$ cat src/rtl/key_note_scheduler.sv
// key_note_scheduler: queues debounced keypad events and plays each as a timed tone followed by a silent gap.
module key_note_scheduler #(
  parameter int CLK_HZ   = 50_000_000,
  parameter int NOTE_LEN = 25_000_000,
  parameter int GAP_LEN  = 2_500_000,
  parameter int DEPTH    = 8
) (
  input  logic        clk,
  input  logic        rst_n,
  input  logic        start,
  input  logic [7:0]  key_code,
  output logic [17:0] tone_div,
  output logic        tone_en,
  output logic        busy,
  output logic [3:0]  fifo_count,
  output logic        overflow
);
  typedef enum logic [1:0] {IDLE, LOAD, PLAY, GAP} state_t;
  typedef logic [15:0][17:0] table_t;
  localparam int MAXL = NOTE_LEN > GAP_LEN ? NOTE_LEN : GAP_LEN;
  localparam int CW = $clog2(MAXL) < 1 ? 1 : $clog2(MAXL);
  localparam int AW = $clog2(DEPTH);
  // Note frequencies C4..D6 in millihertz so the half-period rounds exactly in integer math
  localparam longint F_MHZ [16] = '{261626, 293665, 329628, 349228, 391995, 440000, 493883, 523251,
                                     587330, 659255, 698456, 783991, 880000, 987767, 1046502, 1174659};
  function automatic table_t build_table();
    table_t t;
    for (int i = 0; i < 16; i++)
      t[i] = 18'((longint'(CLK_HZ) * 1000 + F_MHZ[i]) / (2 * F_MHZ[i]));
    return t;
  endfunction
  localparam table_t TONES = build_table();
  state_t          r_state, w_next;
  logic [7:0]      r_s1, r_s2, r_last;
  logic [3:0]      r_mem [DEPTH];
  logic [AW-1:0]   r_wp, r_rp;
  logic [3:0]      r_count, r_note;
  logic            r_ovf;
  logic [CW-1:0]   r_cnt, w_cnt_next;
  logic [17:0]     r_div;
  logic            w_valid, w_evt, w_full, w_push, w_pop;
  assign w_valid = r_s2[5:4] == 2'b01 || r_s2[5:4] == 2'b10;
  assign w_evt   = w_valid && r_s2 == r_s1 && r_s2 != r_last;
  assign w_full  = r_count == 4'(DEPTH);
  assign w_push  = w_evt && !w_full;
  assign w_pop   = start && r_state == IDLE && r_count != 0;
  always_ff @(posedge clk) begin
    if (!rst_n) begin
      r_s1 <= '0;
      r_s2 <= '0;
    end else begin
      r_s1 <= key_code;
      r_s2 <= r_s1;
    end
  end
  // Stopping acts like a soft reset of the queue but leaves the synchronizer running
  always_ff @(posedge clk) begin
    if (!rst_n || !start) begin
      r_last  <= '0;
      r_ovf   <= 1'b0;
      r_wp    <= '0;
      r_rp    <= '0;
      r_count <= '0;
    end else begin
      if (w_evt) r_last <= r_s2;
      if (w_push) begin
        r_mem[r_wp] <= r_s2[3:0];
        r_wp        <= r_wp + 1'b1;
      end
      if (w_pop) r_rp <= r_rp + 1'b1;
      if (w_evt && w_full) r_ovf <= 1'b1;
      r_count <= r_count + 4'(w_push) - 4'(w_pop);
    end
  end
  always_ff @(posedge clk) begin
    if (!rst_n) r_state <= IDLE;
    else        r_state <= w_next;
  end
  always_comb begin
    w_next = !start            ? IDLE :
             r_state == IDLE   ? (r_count != 0 ? LOAD : IDLE) :
             r_state == LOAD   ? PLAY :
             r_state == PLAY   ? (r_cnt == 0 ? GAP : PLAY) :
                                 (r_cnt == 0 ? IDLE : GAP);
    w_cnt_next = r_state == LOAD ? CW'(NOTE_LEN - 1) :
                 r_state == PLAY ? (r_cnt == 0 ? CW'(GAP_LEN - 1) : r_cnt - 1'b1) :
                 r_state == GAP  ? r_cnt - 1'b1 : r_cnt;
  end
  always_ff @(posedge clk) begin
    if (!rst_n) begin
      r_cnt  <= '0;
      r_div  <= '0;
      r_note <= '0;
    end else begin
      r_cnt <= w_cnt_next;
      if (w_pop) r_note <= r_mem[r_rp];
      if (start && r_state == LOAD) r_div <= TONES[r_note];
    end
  end
  always_comb begin
    tone_en = r_state == PLAY;
    busy    = r_state != IDLE;
  end
  assign tone_div   = r_div;
  assign fifo_count = r_count;
  assign overflow   = r_ovf;
endmodule

$ cat config.mk
export PLATFORM = ihp-sg13g2
export DESIGN_NAME = key_note_scheduler
export DESIGN_NICKNAME = d
export VERILOG_FILES = /design/src/rtl/key_note_scheduler.sv
export SDC_FILE = /design/constraint.sdc
export NUM_CORES = 1
export LEC_CHECK = 0
export ABC_AREA = 1
export BUFFER_PORTS_ARGS = -buffer_cell sg13g2_buf_2
export CAP_MARGIN = 20
export CORE_MARGIN = 24
export CORE_UTILIZATION = 25
export DETAILED_ROUTE_END_ITERATION = 12
export GPL_TIMING_DRIVEN = 0
export PLACE_DENSITY = 0.5
export SLEW_MARGIN = 40
export SYNTH_ARGS = -nofsm -noshare
export SYNTH_HDL_FRONTEND = slang
export SYNTH_SLANG_ARGS = --single-unit
$ cat constraint.sdc
create_clock -name clk -period 2.01 [get_ports clk]
set_input_delay 0.402 -clock clk [delete_from_list [all_inputs] [get_ports clk]]
set_output_delay 0.402 -clock clk [all_outputs]
set_load 0.03 [all_outputs]
$ cat ihp-sg13g2_excerpts/config.mk
# From ihp-sg13g2/config.mk (excerpt)
# A value set with ?= is a default, which the design's own settings replace.
export DONT_USE_CELLS += \
sg13g2_lgcp_1 \
sg13g2_sighold \
sg13g2_slgcp_1 \
sg13g2_dfrbp_2
export MIN_ROUTING_LAYER    ?= Metal2
export MAX_ROUTING_LAYER    ?= Metal5
$ cat ihp-sg13g2_excerpts/tech.lef
# From ihp-sg13g2/lef/sg13g2_tech.lef (excerpt)
LAYER Metal2
  TYPE ROUTING ;
  DIRECTION VERTICAL ;
  PITCH 0.48 ;
  WIDTH 0.20 ;
END Metal2
LAYER Metal3
  TYPE ROUTING ;
  DIRECTION HORIZONTAL ;
  PITCH 0.42 ;
  WIDTH 0.20 ;
END Metal3
LAYER Metal4
  TYPE ROUTING ;
  DIRECTION VERTICAL ;
  PITCH 0.48 ;
  WIDTH 0.20 ;
END Metal4
LAYER Metal5
  TYPE ROUTING ;
  DIRECTION HORIZONTAL ;
  PITCH 0.42 ;
  WIDTH 0.20 ;
END Metal5
# From ihp-sg13g2/lef/sg13g2_stdcell.lef (excerpt)
SITE CoreSite
  CLASS CORE ;
  SIZE 0.48 BY 3.78 ;
END CoreSite
$ cat ihp-sg13g2_excerpts/setRC.tcl
# From ihp-sg13g2/setRC.tcl (excerpt)
# Resistance in kohm and capacitance in pF, per um of wire. Final timing uses extracted values instead.
set_layer_rc -layer Metal2 -resistance 2.53519E-03 -capacitance 1.69121E-04
set_layer_rc -layer Metal3 -resistance 1.54329E-03 -capacitance 1.82832E-04
set_layer_rc -layer Metal4 -resistance 6.31424E-04 -capacitance 1.66454E-04
set_layer_rc -layer Metal5 -resistance 6.84051E-04 -capacitance 8.57431E-05
set_wire_rc -signal -resistance 2.07259E-03 -capacitance 1.73072E-04
set_wire_rc -clock -resistance 2.48603E-03 -capacitance 1.44812E-04
$ cat ihp-sg13g2_excerpts/cells.lib
/* Parts of the Liberty data used for synthesis and timing (excerpt, values as in the source).
   Cells: for some kinds of gate, the type with the most total area after synthesis (run 1). It also
   covers part of the worst setup path after layout (run 1). Delay tables are given for some arcs of
   that path, cut to the rows and columns near its slews and loads. Everything else is left out. */
/* ihp-sg13g2/lib/sg13g2_stdcell_typ_1p20V_25C.lib */
library (sg13g2_stdcell_typ_1p20V_25C) {
  delay_model : table_lookup;
  capacitive_load_unit (1,pf);
  leakage_power_unit : "1pW";
  time_unit : "1ns";
  voltage_unit : "1V";
  nom_temperature : 25;
  nom_voltage : 1.2;
  operating_conditions (sg13g2_stdcell_typ_1p20V_25C) {
    process : 1;
    temperature : 25;
    voltage : 1.2;
  }
  lu_table_template (TIMING_DELAY_7x7ds1) {
    variable_1 : input_net_transition;
    variable_2 : total_output_net_capacitance;
  }
  cell (sg13g2_a21oi_1) {
    area : 9.072;
    cell_leakage_power : 114.477;
    pin (Y) {
      direction : "output";
      function : "!((A1*A2)+B1)";
      max_capacitance : 0.3;
      timing () {
        related_pin : "A1";
        timing_sense : negative_unate;
        timing_type : combinational;
        cell_rise (TIMING_DELAY_7x7ds1) {
          index_1 ("0.0186, 0.0966, 0.174");
          index_2 ("0.001, 0.0234, 0.039");
          values ( \
            "0.0469102, 0.178703, 0.268736", \
            "0.0726478, 0.211162, 0.301619", \
            "0.0867366, 0.238452, 0.33006" \
          );
        }
      }
    }
    pin (A1) {
      direction : "input";
      capacitance : 0.00301392;
    }
    pin (A2) {
      direction : "input";
      capacitance : 0.00304949;
    }
    pin (B1) {
      direction : "input";
      capacitance : 0.00287829;
    }
  }
  cell (sg13g2_buf_1) {
    area : 7.2576;
    pin (X) {
      direction : "output";
      function : "A";
      max_capacitance : 0.3;
      timing () {
        related_pin : "A";
        timing_sense : positive_unate;
        timing_type : combinational;
        cell_rise (TIMING_DELAY_7x7ds1) {
          index_1 ("0.0186, 0.0966");
          index_2 ("0.039, 0.0648, 0.108");
          values ( \
            "0.158891, 0.230819, 0.350969", \
            "0.192875, 0.26469, 0.385024" \
          );
        }
      }
    }
    pin (A) {
      direction : "input";
      capacitance : 0.00226339;
    }
  }
  cell (sg13g2_dfrbpq_1) {
    area : 48.9888;
    cell_leakage_power : 510.516;
    pin (Q) {
      direction : "output";
      function : "IQ";
      max_capacitance : 0.3;
      timing () {
        related_pin : "CLK";
        timing_sense : non_unate;
        timing_type : rising_edge;
        cell_fall (TIMING_DELAY_7x7ds1) {
          index_1 ("0.0186, 0.0966");
          index_2 ("0.001, 0.0234, 0.039");
          values ( \
            "0.154285, 0.209118, 0.243731", \
            "0.191894, 0.246853, 0.281603" \
          );
        }
      }
    }
    pin (CLK) {
      direction : "input";
      capacitance : 0.00276968;
    }
    pin (D) {
      direction : "input";
      capacitance : 0.00141962;
    }
    pin (RESET_B) {
      direction : "input";
      capacitance : 0.00508666;
    }
    ff (IQ,IQN) {
      clear : "RESET_B'";
      clocked_on : "CLK";
      next_state : "D";
    }
  }
  cell (sg13g2_nand2_1) {
    area : 7.2576;
    cell_leakage_power : 81.2456;
    pin (Y) {
      direction : "output";
      function : "!(A*B)";
      max_capacitance : 0.3;
    }
    pin (A) {
      direction : "input";
      capacitance : 0.00288593;
    }
    pin (B) {
      direction : "input";
      capacitance : 0.00297812;
    }
  }
  cell (sg13g2_nand2b_1) {
    area : 9.072;
    pin (Y) {
      direction : "output";
      function : "!(!A_N*B)";
      max_capacitance : 0.3;
      timing () {
        related_pin : "B";
        timing_sense : negative_unate;
        timing_type : combinational;
        cell_fall (TIMING_DELAY_7x7ds1) {
          index_1 ("0.0186, 0.0966");
          index_2 ("0.001, 0.0234");
          values ( \
            "0.0378554, 0.132506", \
            "0.0611691, 0.167966" \
          );
        }
      }
    }
    pin (A_N) {
      direction : "input";
      capacitance : 0.00224218;
    }
    pin (B) {
      direction : "input";
      capacitance : 0.00302537;
    }
  }
  cell (sg13g2_nor2b_1) {
    area : 9.072;
    pin (Y) {
      direction : "output";
      function : "!(A+!B_N)";
      max_capacitance : 0.3;
      timing () {
        related_pin : "B_N";
        timing_sense : positive_unate;
        timing_type : combinational;
        cell_fall (TIMING_DELAY_7x7ds1) {
          index_1 ("0.0186, 0.0966");
          index_2 ("0.001, 0.0234, 0.039");
          values ( \
            "0.0589287, 0.112919, 0.147915", \
            "0.0923238, 0.147495, 0.182569" \
          );
        }
      }
    }
    pin (A) {
      direction : "input";
      capacitance : 0.00292348;
    }
    pin (B_N) {
      direction : "input";
      capacitance : 0.00226593;
    }
  }
  cell (sg13g2_o21ai_1) {
    area : 9.072;
    cell_leakage_power : 126.64;
    pin (Y) {
      direction : "output";
      function : "!((A1+A2)*B1)";
      max_capacitance : 0.3;
    }
    pin (A1) {
      direction : "input";
      capacitance : 0.00337155;
    }
    pin (A2) {
      direction : "input";
      capacitance : 0.0033406;
    }
    pin (B1) {
      direction : "input";
      capacitance : 0.00320963;
    }
  }
}
## Yosys cells after proc, flatten, opt, wreduce, memory -nomap -nowiden

Memories as Yosys holds them, arrays and structs flattened. A register that Yosys moved wholly into a read port is not among the register bits.
Cells that the tools add are included.

| cells by class | value |
|---|---|
| reductions and logical operators | 22 |
| mux-type cells | 13 |
| bitwise gates (word level) | 1 |
| $add $sub $neg | 5 |
| equality and inequality tests | 8 |

Operators by type and width:

| operator | number |
|---|---|
| 25-bit two-way mux | 4 |
| 25-bit zero test | 1 |
| 25-bit by 1-bit subtractor with 25-bit output (second input constant) | 1 |
| 8-bit equality test | 1 |
| 2-bit two-way mux | 4 |
| 8-bit inequality test | 1 |
| 1-bit logical AND | 7 |
| 3-bit by 1-bit adder with 3-bit output (second input constant) | 2 |
| 2-bit equality test (second input constant) | 3 |
| 1-bit zero test | 5 |
| 1-bit two-way mux | 5 |
| 4-bit by 1-bit adder with 4-bit output | 1 |
| 2-bit by 1-bit equality test with 1-bit output (second input constant) | 2 |
| 4-bit equality test (second input constant) | 1 |
| 2-bit nonzero test | 2 |
| 4-bit nonzero test | 1 |
| 4-bit by 1-bit subtractor with 4-bit output | 1 |
| 3-bit nonzero test | 1 |
| 2-bit zero test | 1 |
| 1-bit logical OR | 2 |
| 2-bit AND reduction | 1 |
| 2-bit OR reduction | 1 |
| 1-bit NOT | 1 |

| storage, ports and cells | value |
|---|---|
| word-level logic and storage cells | 61 |
| input port bits | 11 |
| memory bits (writable) | 32 |
| output and inout bits | 25 |
| ROM bits | 288 |
| memories kept | 2 |
| register bits | 62 |

Memories:

| name | words | bits a word | rd ports | clocked after Yosys merged registers in | wr ports | RTL line | text |
|---|---|---|---|---|---|---|---|
| (no name shown) | 16 | 18 | 1 | 1 | 0 | 97 | `if (start && r_state == LOAD) r_div <= TONES[r_note];` |
| r_mem | 8 | 4 | 1 | 1 | 1 | 35 | `logic [3:0] r_mem [DEPTH];` |

## Logic depth before layout (Yosys ltp)

Gate-level depths: netlist (run 1).

| depth | value |
|---|---|
| depth in word-level cells | 8 |
| gate-level depth with buffers | 15 |
| depth with buffers taken out | 14 |

## Least setup slack after synthesis (run 1)

No wires, ideal clock.

| path | value |
|---|---|
| path kind | flip-flop to flip-flop |
| start point | reg r_s2[4] |
| end point | mem r_mem[5][0] |
| period minus slack after synthesis | 1.298 ns |
| buffers on the path | 2 |
| arrival | 1.170 ns |
| required time | 1.882 ns |
| cell stages (with the launch flop) | 13 |
| library setup time | 0.128 ns |
| path slack | 0.712 ns |
| cell sequence | dfrbpq_1 nand2_1 nand2_1 inv_1 nor2_1 nand2_1 nor2_1 nand3_1 buf_2 nor3_1 nand3_1 buf_2 o21ai_1 |

| between the ends | value |
|---|---|
| word-level cells in the longest chain between the ends | 8 |
| elaborated cells on any way between the ends | 11 |

Ends and longest elaborated chain:

| item | RTL line | text |
|---|---|---|
| start: declaration | 34 | `logic [7:0] r_s1, r_s2, r_last;` |
| start signal: assignment | 53 | `r_s2 <= r_s1;` |
| 2-bit by 1-bit equality test with 1-bit output or 2-bit equality test (tied branches) | 42 | `assign w_valid = r_s2[5:4] == 2'b01 \|\| r_s2[5:4] == 2'b10;` |
| 1-bit logical OR | 42 |  |
| 1-bit logical AND | 43 | `assign w_evt = w_valid && r_s2 == r_s1 && r_s2 != r_last;` |
| 1-bit logical AND (*) | 43 |  |
| 1-bit logical AND (*) | 45 | `assign w_push = w_evt && !w_full;` |
| 1-bit two-way mux (*) | 66 | `if (w_push) begin` |
| 1-bit two-way mux (*) | 58 | `if (!rst_n \|\| !start) begin` |
| 1-bit two-way mux (implied by the code) (*) | 67 | `r_mem[r_wp] <= r_s2[3:0];` |
| end: declaration | 35 |  |

Mark *: on every way between the ends. The rest lies on a longest branch, timed or not.

## Final worst setup path (run 1)

| path | value |
|---|---|
| start point | reg r_count[1] (netlist: fifo_count[1]) |
| end point | reg r_count[3] (netlist: fifo_count[3]) |

| between the ends | value |
|---|---|
| word-level cells in the longest chain between the ends | 5 |
| elaborated cells on any way between the ends | 7 |

Ends and longest elaborated chain:

| item | RTL line | text |
|---|---|---|
| start: declaration | 37 | `logic [3:0] r_count, r_note;` |
| start signal: assignment | 72 | `r_count <= r_count + 4'(w_push) - 4'(w_pop);` |
| 4-bit equality test | 44 | `assign w_full = r_count == 4'(DEPTH);` |
| 1-bit zero test | 45 |  |
| 1-bit logical AND | 45 |  |
| 4-bit by 1-bit adder with 4-bit output | 72 |  |
| 4-bit by 1-bit subtractor with 4-bit output (*) | 72 |  |

Marked as above.
A chain may end at the register's enable or synchronous reset.

## The excerpt's cells in the synthesized netlist (run 1)

Cells by type:

| cell | number | area (um^2) |
|---|---|---|
| dfrbpq_1 | 115 | 5633.7 |
| nand2_1 | 119 | 863.7 |
| o21ai_1 | 75 | 680.4 |
| a21oi_1 | 64 | 580.6 |
| buf_1 | 26 | 188.7 |
| nand2b_1 | 20 | 181.4 |
| nor2b_1 | 6 | 54.4 |
| types not in the excerpt (23) | 255 | 2155.2 |
| all cells | 680 | 10338.2 |

## Worst setup path after layout (run 1), arc by arc

Extracted parasitics: loads include the wires, and delays are computed at the effective capacitance, not at the whole load.

| start of the path | value |
|---|---|
| path kind | flip-flop to flip-flop |
| launch clock arrival | 0.3718 ns |

Arc by arc:

| cell | timing arc | edges | wire delay to the input (ns) | input slew (ns) | fanout | load capacitance (pF) | cell delay (ns) | arrival at the output (ns) |
|---|---|---|---|---|---|---|---|---|
| dfrbpq_1 | CLK to Q | rise to fall | 0.0000 | 0.0244 | 4 | 0.0194 | 0.2020 | 0.5738 |
| inv_1 | A to Y | fall to rise | 0.0002 | 0.0674 | 4 | 0.0152 | 0.0826 | 0.6566 |
| nand4_1 | A to Y | rise to fall | 0.0001 | 0.0761 | 2 | 0.0198 | 0.2310 | 0.8877 |
| nand3_1 | A to Y | fall to rise | 0.0007 | 0.2449 | 1 | 0.0044 | 0.0864 | 0.9748 |
| buf_4 | A to X | rise to rise | 0.0000 | 0.0713 | 2 | 0.0148 | 0.1104 | 1.0852 |
| buf_1 | A to X | rise to rise | 0.0002 | 0.0336 | 8 | 0.0581 | 0.2179 | 1.3032 |
| nand4_1 | D to Y | rise to fall | 0.0018 | 0.2406 | 2 | 0.0085 | 0.2024 | 1.5074 |
| a21oi_1 | A1 to Y | fall to rise | 0.0001 | 0.1370 | 4 | 0.0171 | 0.1843 | 1.6919 |
| nand3_1 | A to Y | rise to fall | 0.0002 | 0.1653 | 2 | 0.0066 | 0.1246 | 1.8167 |
| nand2_1 | A to Y | fall to rise | 0.0000 | 0.1008 | 1 | 0.0048 | 0.0592 | 1.8759 |
| nand2b_1 | B to Y | rise to fall | 0.0000 | 0.0450 | 1 | 0.0032 | 0.0552 | 1.9312 |
| nor2b_1 | B_N to Y | fall to fall | 0.0000 | 0.0351 | 1 | 0.0020 | 0.0684 | 1.9996 |

| end of the path | value |
|---|---|
| arrival | 1.9996 ns |
| required time | 2.2698 ns |
| path slack | 0.2702 ns |

==> flow_metrics.py, run 1 <==
metrics = {
    "synth": {
        "synth_cell_types": 30,
        "synth_cells": 680,
        "synth-simple-area-share_pct": 22.5,
        "ys_ff_latch": 115,
        "syn_area_um2": 10300,
        "synth_compound_area_share_pct": 13.6,
        "avgSynthCellArea_um2": 15.2,
        "synth_comb_area_leader": "simple AND/OR/NAND/NOR gates",
        "synthFlopType": "dfrbpq_1",
        "synthMuxAreaShare_pct": 0,
        "ys_warn_count": 1,
        "seq_area_frac_synth_pct": 54.5,
        "synthXorXnorAreaFrac_pct": 2.67,
    },
    "critical_path": {
        "path_max_fanout": 8,
        "endpoint_kind": "register",
        "cp.required_ps": 2270,
        "timing.critical_path.arrival_ps": 2000,
        "slowest_stage": "nand4_1",
        "path_cells": "inv_1, nand4_1, nand3_1, buf_4, buf_1, nand4_1, a21oi_1, nand3_1, nand2_1, nand2b_1, nor2b_1",
        "path_buf_inv": 3,
        "path_class": "register to register",
        "path_delay_family": "simple AND/OR/NAND/NOR gates",
        "crit_path_max_incr_delay_ps": 230,
        "start_kind": "register",
    },
    "layout": {
        "seqCellArea_um2": 5630,
        "drive_gt1_share_pct": 11.2,
        "num_antenna_cells": 0,
        "multiInputGateArea_um2": 4010,
        "fin_nets": 914,
        "fillers": 2719,
        "syn_to_final_growth_pct": 27.9,
        "layoutNonFillerInstCount": 914,
    },
    "global_routing": {
        "grt_pass1_wl_um": 31200,
        "grt.overflow.total": 0,
        "grt_use_total_pct": 4.36,
        "antenna_found_initial": 0,
        "grt_max_degree": 17,
        "grt_pass1_vias": 4963,
    },
    "run": {
        "drv_cap": 0,
    },
    "sta": {
        "setup_viol": 0,
        "finalCriticalPeriod_ps": 1740,
        "timing.final.crit_share_pct": 86.6,
        "rsz0062_at_grt": "no",
        "hold_viol_final": 0,
        "worst_clock_skew_ps": 13.8,
        "max_freq_ghz": 0.575,
        "maxSlewViolCount": 0,
        "slew_headroom_pct": 85.7,
        "tightest_slew_ps": 358,
        "finalSetupTns_ps": 0,
        "drv_fanout": 1,
    },
    "drt": {
        "wl_per_cell_um": 21.7,
        "drt_first_pass_iters": 4,
        "route.metal3.wl_um": 8900,
        "drc_errors": 0,
        "drt-initial-drc-count": 197,
        "ant_nets": 0,
        "wl_metal2_um": 10700,
        "drt-total-wl_um": 19800,
        "vias": 4758,
        "wl_metal4_um": 213,
        "viasPerCell": 5.21,
    },
    "cts": {
        "path_clk_slew_ps": 20,
        "cts.sinks": 115,
        "cts_tree": "done",
        "cts_buffers": 49,
        "insertion_delay_ps": 370,
        "cts.htree.levels": 5,
        "clockBufferDepth": 3,
        "cts_setup_buffers": 0,
        "cts-root-buf": "buf_8",
        "cts_resized": 0,
        "cts_hold_buf": 0,
    },
    "floorplanning": {
        "tap_cells": 0,
        "core_um2": 40700,
        "ios": 36,
        "initial_core_util_pct": 25.4,
        "die_h_um": 251,
        "die-area_um2": 63200,
        "die_w_um": 251,
        "rows": 53,
    },
    "power": {
        "leakage_nw": 1770,
        "irDropWorstVdd_uv": 5940,
        "powerDensity_nw_per_um2": 523,
    },
    "placed_design": {
        "dpl.cell_count": 852,
        "port_buffers": 33,
        "place_congestion": 0.463,
        "dp_hpwl_um": 14600,
    },
    "run_status": {
        "status": "complete, but fails checks",
        "violations": "fanout limit",
    },
    "worst_hold_path": {
        "hold_class": "input port to register",
    },
}
==> cell families after synthesis <==
logic type | Yosys count
buf+inv | 109
xor+xnor | 19
compound gates | 151
flops | 115
other cells | 2
simple gates | 284
==> cells in the final DEF (no fill, tap or decap), types with 2 or more instances in the layout <==
master and instances:
nand3_1 35, buf_8 33, nor2_2 2, nand2b_1 20
nand2_1 119, nor3_1 25, inv_1 87, xnor2_1 11
nand2_2 6, xor2_1 8, nand3b_1 4, a21oi_1 64
buf_16 16, buf_2 35, nor2_1 55, dfrbpq_1 115
buf_4 3, nor3_2 2, buf_1 51, nand4_1 5
o21ai_1 75, a22oi_1 7, tiehi 115, inv_2 4
and2_1 2, a221oi_1 4, nor2b_1 6
==> synth_stat cells (5+ instances only) <==
library cell / n / area [µm²]
nand4_1: 5 / 54.4
a21oi_1: 64 / 581
xor2_1: 8 / 116
inv_1: 74 / 403
nor2_1: 55 / 399
o21ai_1: 75 / 680
nor3_1: 25 / 227
nand2_1: 119 / 864
nand3_1: 35 / 318
buf_1: 26 / 189
nand2b_1: 20 / 181
xnor2_1: 11 / 160
dfrbpq_1: 115 / 5630
nand2_2: 6 / 65.3
a22oi_1: 7 / 75.9
nor2b_1: 6 / 54.4
==> stage by stage <==
stage	cell area [µm²]	util [%]	power, mW	worst slack, ps	hold WS [ps]
floorplan	11200	-	3.52	712	254
global placement	11500	28.2	3.62	327	267
detailed placement	11600	28.6	3.63	194	266
CTS	13200	32.5	6.96	178	153
global route	13200	32.5	7.13	1.63	146
finish	13200	32.5	6.91	270	180
==> final cells by class <==
class,instances,area share (%)
Sequential cell,115,42.6
Inverter,78,3.27
Buffer,31,1.89
Clock buffer,49,11.4
Multi-Input combinational cell,454,30.3
Tie cell,116,6.37
Clock inverter,13,0.535
Timing Repair Buffer,58,3.64
==> power by group <==
part           total (mW)  internal [mW]  switching (mW)
Clock                3.31           2.37           0.936
Combinational       0.391          0.127           0.265
Sequential           3.21           3.18          0.0278
==> worst register-to-register path, stage by stage, from the launching register on <==
cell	delay, ps
dfrbpq_1	200
inv_1	80
nand4_1	230
nand3_1	90
buf_4	110
buf_1	220
nand4_1	200
a21oi_1	180
nand3_1	120
nand2_1	60
nand2b_1	60
nor2b_1	70
==> per-layer routing <==
| metal | vias to the layer above | global-route usage, % | part of all wire (%) |
|---|---|---|---|
| Metal1 | 2655 | - | - |
| Metal2 | 2071 | 10.5 | 54 |
| Metal3 | 32 | 7.26 | 45 |
| Metal4 | 0 | 0 | 1.1 |
| Metal5 | - | 0 | 0 |
==> worst paths after layout <==
check	startpoint	end	slack, ps	cells after the start
min	key_code[7]	r_s1[7]	180	3
min reg2reg	r_s1[3]	r_s2[3]	270	2
max	fifo_count[1]	fifo_count[3]	270	11
max reg2reg	fifo_count[1]	fifo_count[3]	270	11
==> registers in the layout (all words and copies together) (netlist names) <==
signal      count
r_mem          32
r_cnt          25
tone_div       17
r_last          8
r_s1            8
r_s2            8
fifo_count      4
r_note          4
r_rp            3
r_wp            3
r_state         2
overflow        1
Power figures use the tool's default switching activity.
==> run 2, diff against run 1 <==
--- a/config.mk
+++ b/config.mk
@@ -5,7 +5,7 @@
 export SDC_FILE = /design/constraint.sdc
 export NUM_CORES = 1
 export LEC_CHECK = 0
-export ABC_AREA = 1
+export ABC_AREA = 0
 export BUFFER_PORTS_ARGS = -buffer_cell sg13g2_buf_2
 export CAP_MARGIN = 20
 export CORE_MARGIN = 24
==> flow_metrics.py, run 2 <==
metrics = {
    "drt": {
        "ant_nets": 0,
        "drt-initial-drc-count": 183,
        "drt_first_pass_iters": 4,
        "wl_metal4_um": 369,
        "drt-total-wl_um": 20500,
        "route.metal3.wl_um": 9290,
        "viasPerCell": 5.46,
        "wl_metal2_um": 10800,
        "wl_per_cell_um": 24.4,
        "vias": 4579,
        "drc_errors": 0,
    },
    "layout": {
        "largest_register": "r_mem",
        "fin_util_pct": 32.4,
        "seqCellArea_um2": 5630,
        "fillers": 2777,
        "drive_gt1_share_pct": 14.6,
        "num_antenna_cells": 0,
        "fin_nets": 838,
        "layout_common_cells": "115 x dfrbpq_1, 115 x tiehi, 63 x buf_1",
        "multiInputGateArea_um2": 4530,
        "largest_register_ffs": 32,
        "syn_to_final_growth_pct": 27.5,
    },
    "power": {
        "switching_share_pct": 15.5,
        "p_comb_share_pct": 1.7,
        "switching_power_mw": 1.01,
        "seqPwrFrac_pct": 47.8,
        "irDropWorstVdd_uv": 4370,
        "clockPowerShare_pct": 50.5,
        "leakage_nw": 1860,
        "total_power_mw": 6.54,
        "cell_internal_pwr_mw": 5.53,
        "powerDensity_nw_per_um2": 477,
    },
    "synth": {
        "synthFlopType": "dfrbpq_1",
        "post-synth-top-area-cell": "dfrbpq_1",
        "ys_top_cells_by_count": "115 x dfrbpq_1, 57 x nor2_1, 44 x nand2_1",
        "synth.most_common_cell": "dfrbpq_1",
        "ys_warn_count": 1,
        "yosysTopAreaCellShare_pct": 52.3,
        "avgSynthCellArea_um2": 18.1,
        "synth_cells": 594,
        "netlist_top_cells_area": "dfrbpq_1 52%, mux2_1 5.7%, nor2_1 3.8%, a21oi_1 3.5%, nand2_1 3.0%",
        "syn_area_um2": 10800,
        "seq_area_frac_synth_pct": 52.3,
        "synth_cell_types": 40,
        "ys_ff_latch": 115,
    },
    "floorplanning": {
        "core_um2": 42300,
        "ios": 36,
        "tap_cells": 0,
        "initial_core_util_pct": 25.4,
        "die_w_um": 256,
        "die-area_um2": 65300,
        "die_h_um": 256,
        "rows": 54,
    },
    "placed_design": {
        "dp_hpwl_um": 15300,
        "place_congestion": 0.483,
        "port_buffers": 32,
    },
    "sta": {
        "max_freq_ghz": 0.549,
        "maxSlewViolCount": 0,
        "rsz0062_at_grt": "no",
        "holdWs_ps": 186,
        "hold_viol_final": 0,
        "finalCriticalPeriod_ps": 1820,
        "setup_viol": 0,
        "drv_fanout": 1,
        "worst_clock_skew_ps": 8.53,
        "finalSetupTns_ps": 0,
        "slew_headroom_pct": 83.8,
        "timing.final.crit_share_pct": 90.6,
        "tightest_slew_ps": 407,
    },
    "critical_path": {
        "path_cells": "buf_16, buf_2, xnor2_1, nand4_1, or4_1, buf_1, or2_2, nor3_2, mux2_2",
        "path_class": "register to register",
        "path_max_fanout": 8,
        "r2r_cells": 9,
        "crit_path_max_incr_delay_ps": 280,
        "regToRegSetupSlack_ps": 190,
        "cp.required_ps": 2250,
        "endpoint_kind": "register",
        "r2r-end": "r_mem[7][1]",
        "timing.critical_path.arrival_ps": 2060,
        "slowest_stage": "or4_1",
        "start_kind": "register",
        "r2r-start": "r_s2[1]",
    },
    "global_routing": {
        "antenna_found_initial": 0,
        "grt_pass1_vias": 4931,
        "grt_pass1_wl_um": 32700,
        "grt.overflow.total": 0,
        "grt_max_degree": 17,
        "grt_use_total_pct": 4.39,
    },
    "cts": {
        "insertion_delay_ps": 370,
        "cts_tree": "done",
        "cts-root-buf": "buf_8",
        "clockBufferDepth": 3,
        "cts_buffers": 49,
        "path_clk_slew_ps": 20,
        "cts.htree.levels": 5,
        "cts.sinks": 115,
    },
    "worst_hold_path": {
        "holdPathEnd": "r_s1[4]",
        "whs_path_depth": 2,
        "hold_class": "input port to register",
        "hold_start": "key_code[4]",
    },
    "run_status": {
        "status": "complete, but fails checks",
        "violations": "fanout limit",
    },
    "run": {
        "drv_cap": 0,
    },
}
==> run 2: cell types whose count changed after synthesis, sizes merged, moves of 9 or more <==
cell,change
nand3,-17
buf,+21
nor4,+9
xnor2,+9
a21oi,-23
o21ai,-48
inv,-63
mux2,+40
nand2b,-16
and2,+29
or2,+10
nor3,+10
nand2,-80
==> run 2: through the flow <==
step	worst slack, ps	instance area, µm²	cells
2_1_floorplan	627	11600	708
3_3_place_gp	382	11900	740
3_5_place_dp	63.8	12100	774
4_1_cts	38.9	13700	836
5_1_grt	13.3	13700	838
6_report	189	13700	838
==> run 2: kinds of logic after synthesis <==
family                    share of synthesized area (%)
xor gates and xnor gates                           4.85
muxes                                              9.67
other                                             0.135
buffers and inverters                              5.49
and+or+nand+nor                                    19.8
DFF                                                52.3
AOI/OAI and AO/OA                                  7.75
==> run 2: worst max-delay path by stage <==
stage                       end  cells past startpoint  slack (ps)       start
finish              r_mem[7][1]                      9         190     r_s2[1]
global placement    r_mem[7][1]                      7         380     r_s2[1]
detailed placement  r_mem[6][2]                     11          60     r_s2[1]
floorplan           r_mem[7][1]                      7         630     r_s2[1]
global route               busy                      6          10  r_state[1]
CTS                 r_mem[4][2]                     11          40     r_s2[1]
==> run 2: power groups by stage <==
stage | logic (mW) | registers (mW) | clock network [mW]
6_report | 0.114 | 3.13 | 3.30
4_1_cts | 0.113 | 3.13 | 3.34
3_5_place_dp | 0.113 | 3.15 | 0
2_1_floorplan | 0.0775 | 3.15 | 0
5_1_grt | 0.131 | 3.13 | 3.49
3_3_place_gp | 0.106 | 3.15 | 0
==> run 2: worst max-delay path: cells and delay by family (launching register included) <==
family / cells / cell delay [ps]
AND/OR/NAND/NOR: 4 / 800
buffers and inverters: 3 / 320
flip-flops: 1 / 230
multiplexers: 1 / 230
XOR/XNOR: 1 / 110
==> run 2: layer usage <==
layer,vias up,track usage [%],share of wire (%)
Metal2,2019,10.7,53
Metal5,-,0,0.064
Metal1,2499,-,-
Metal4,2,0,1.8
Metal3,59,7.20,45
==> run 2: area by class of cell <==
type                       instances  share of cell area, %
timing repair buffer              68                   4.04
inverter                          15                  0.608
multi-input combinational        410                   33.0
tie                              116                   6.13
clock buffer                      49                   11.0
clock inverter                    13                  0.515
sequential                       115                   41.0
buffer                            52                   3.70
==> run 2: timing repair <==
item | 4_1_cts | 5_1_grt
setup endpoints to repair | 0 | 29
resized for setup | 0 | 2
hold buffers | 0 | 0
setup buffers | 0 | 2
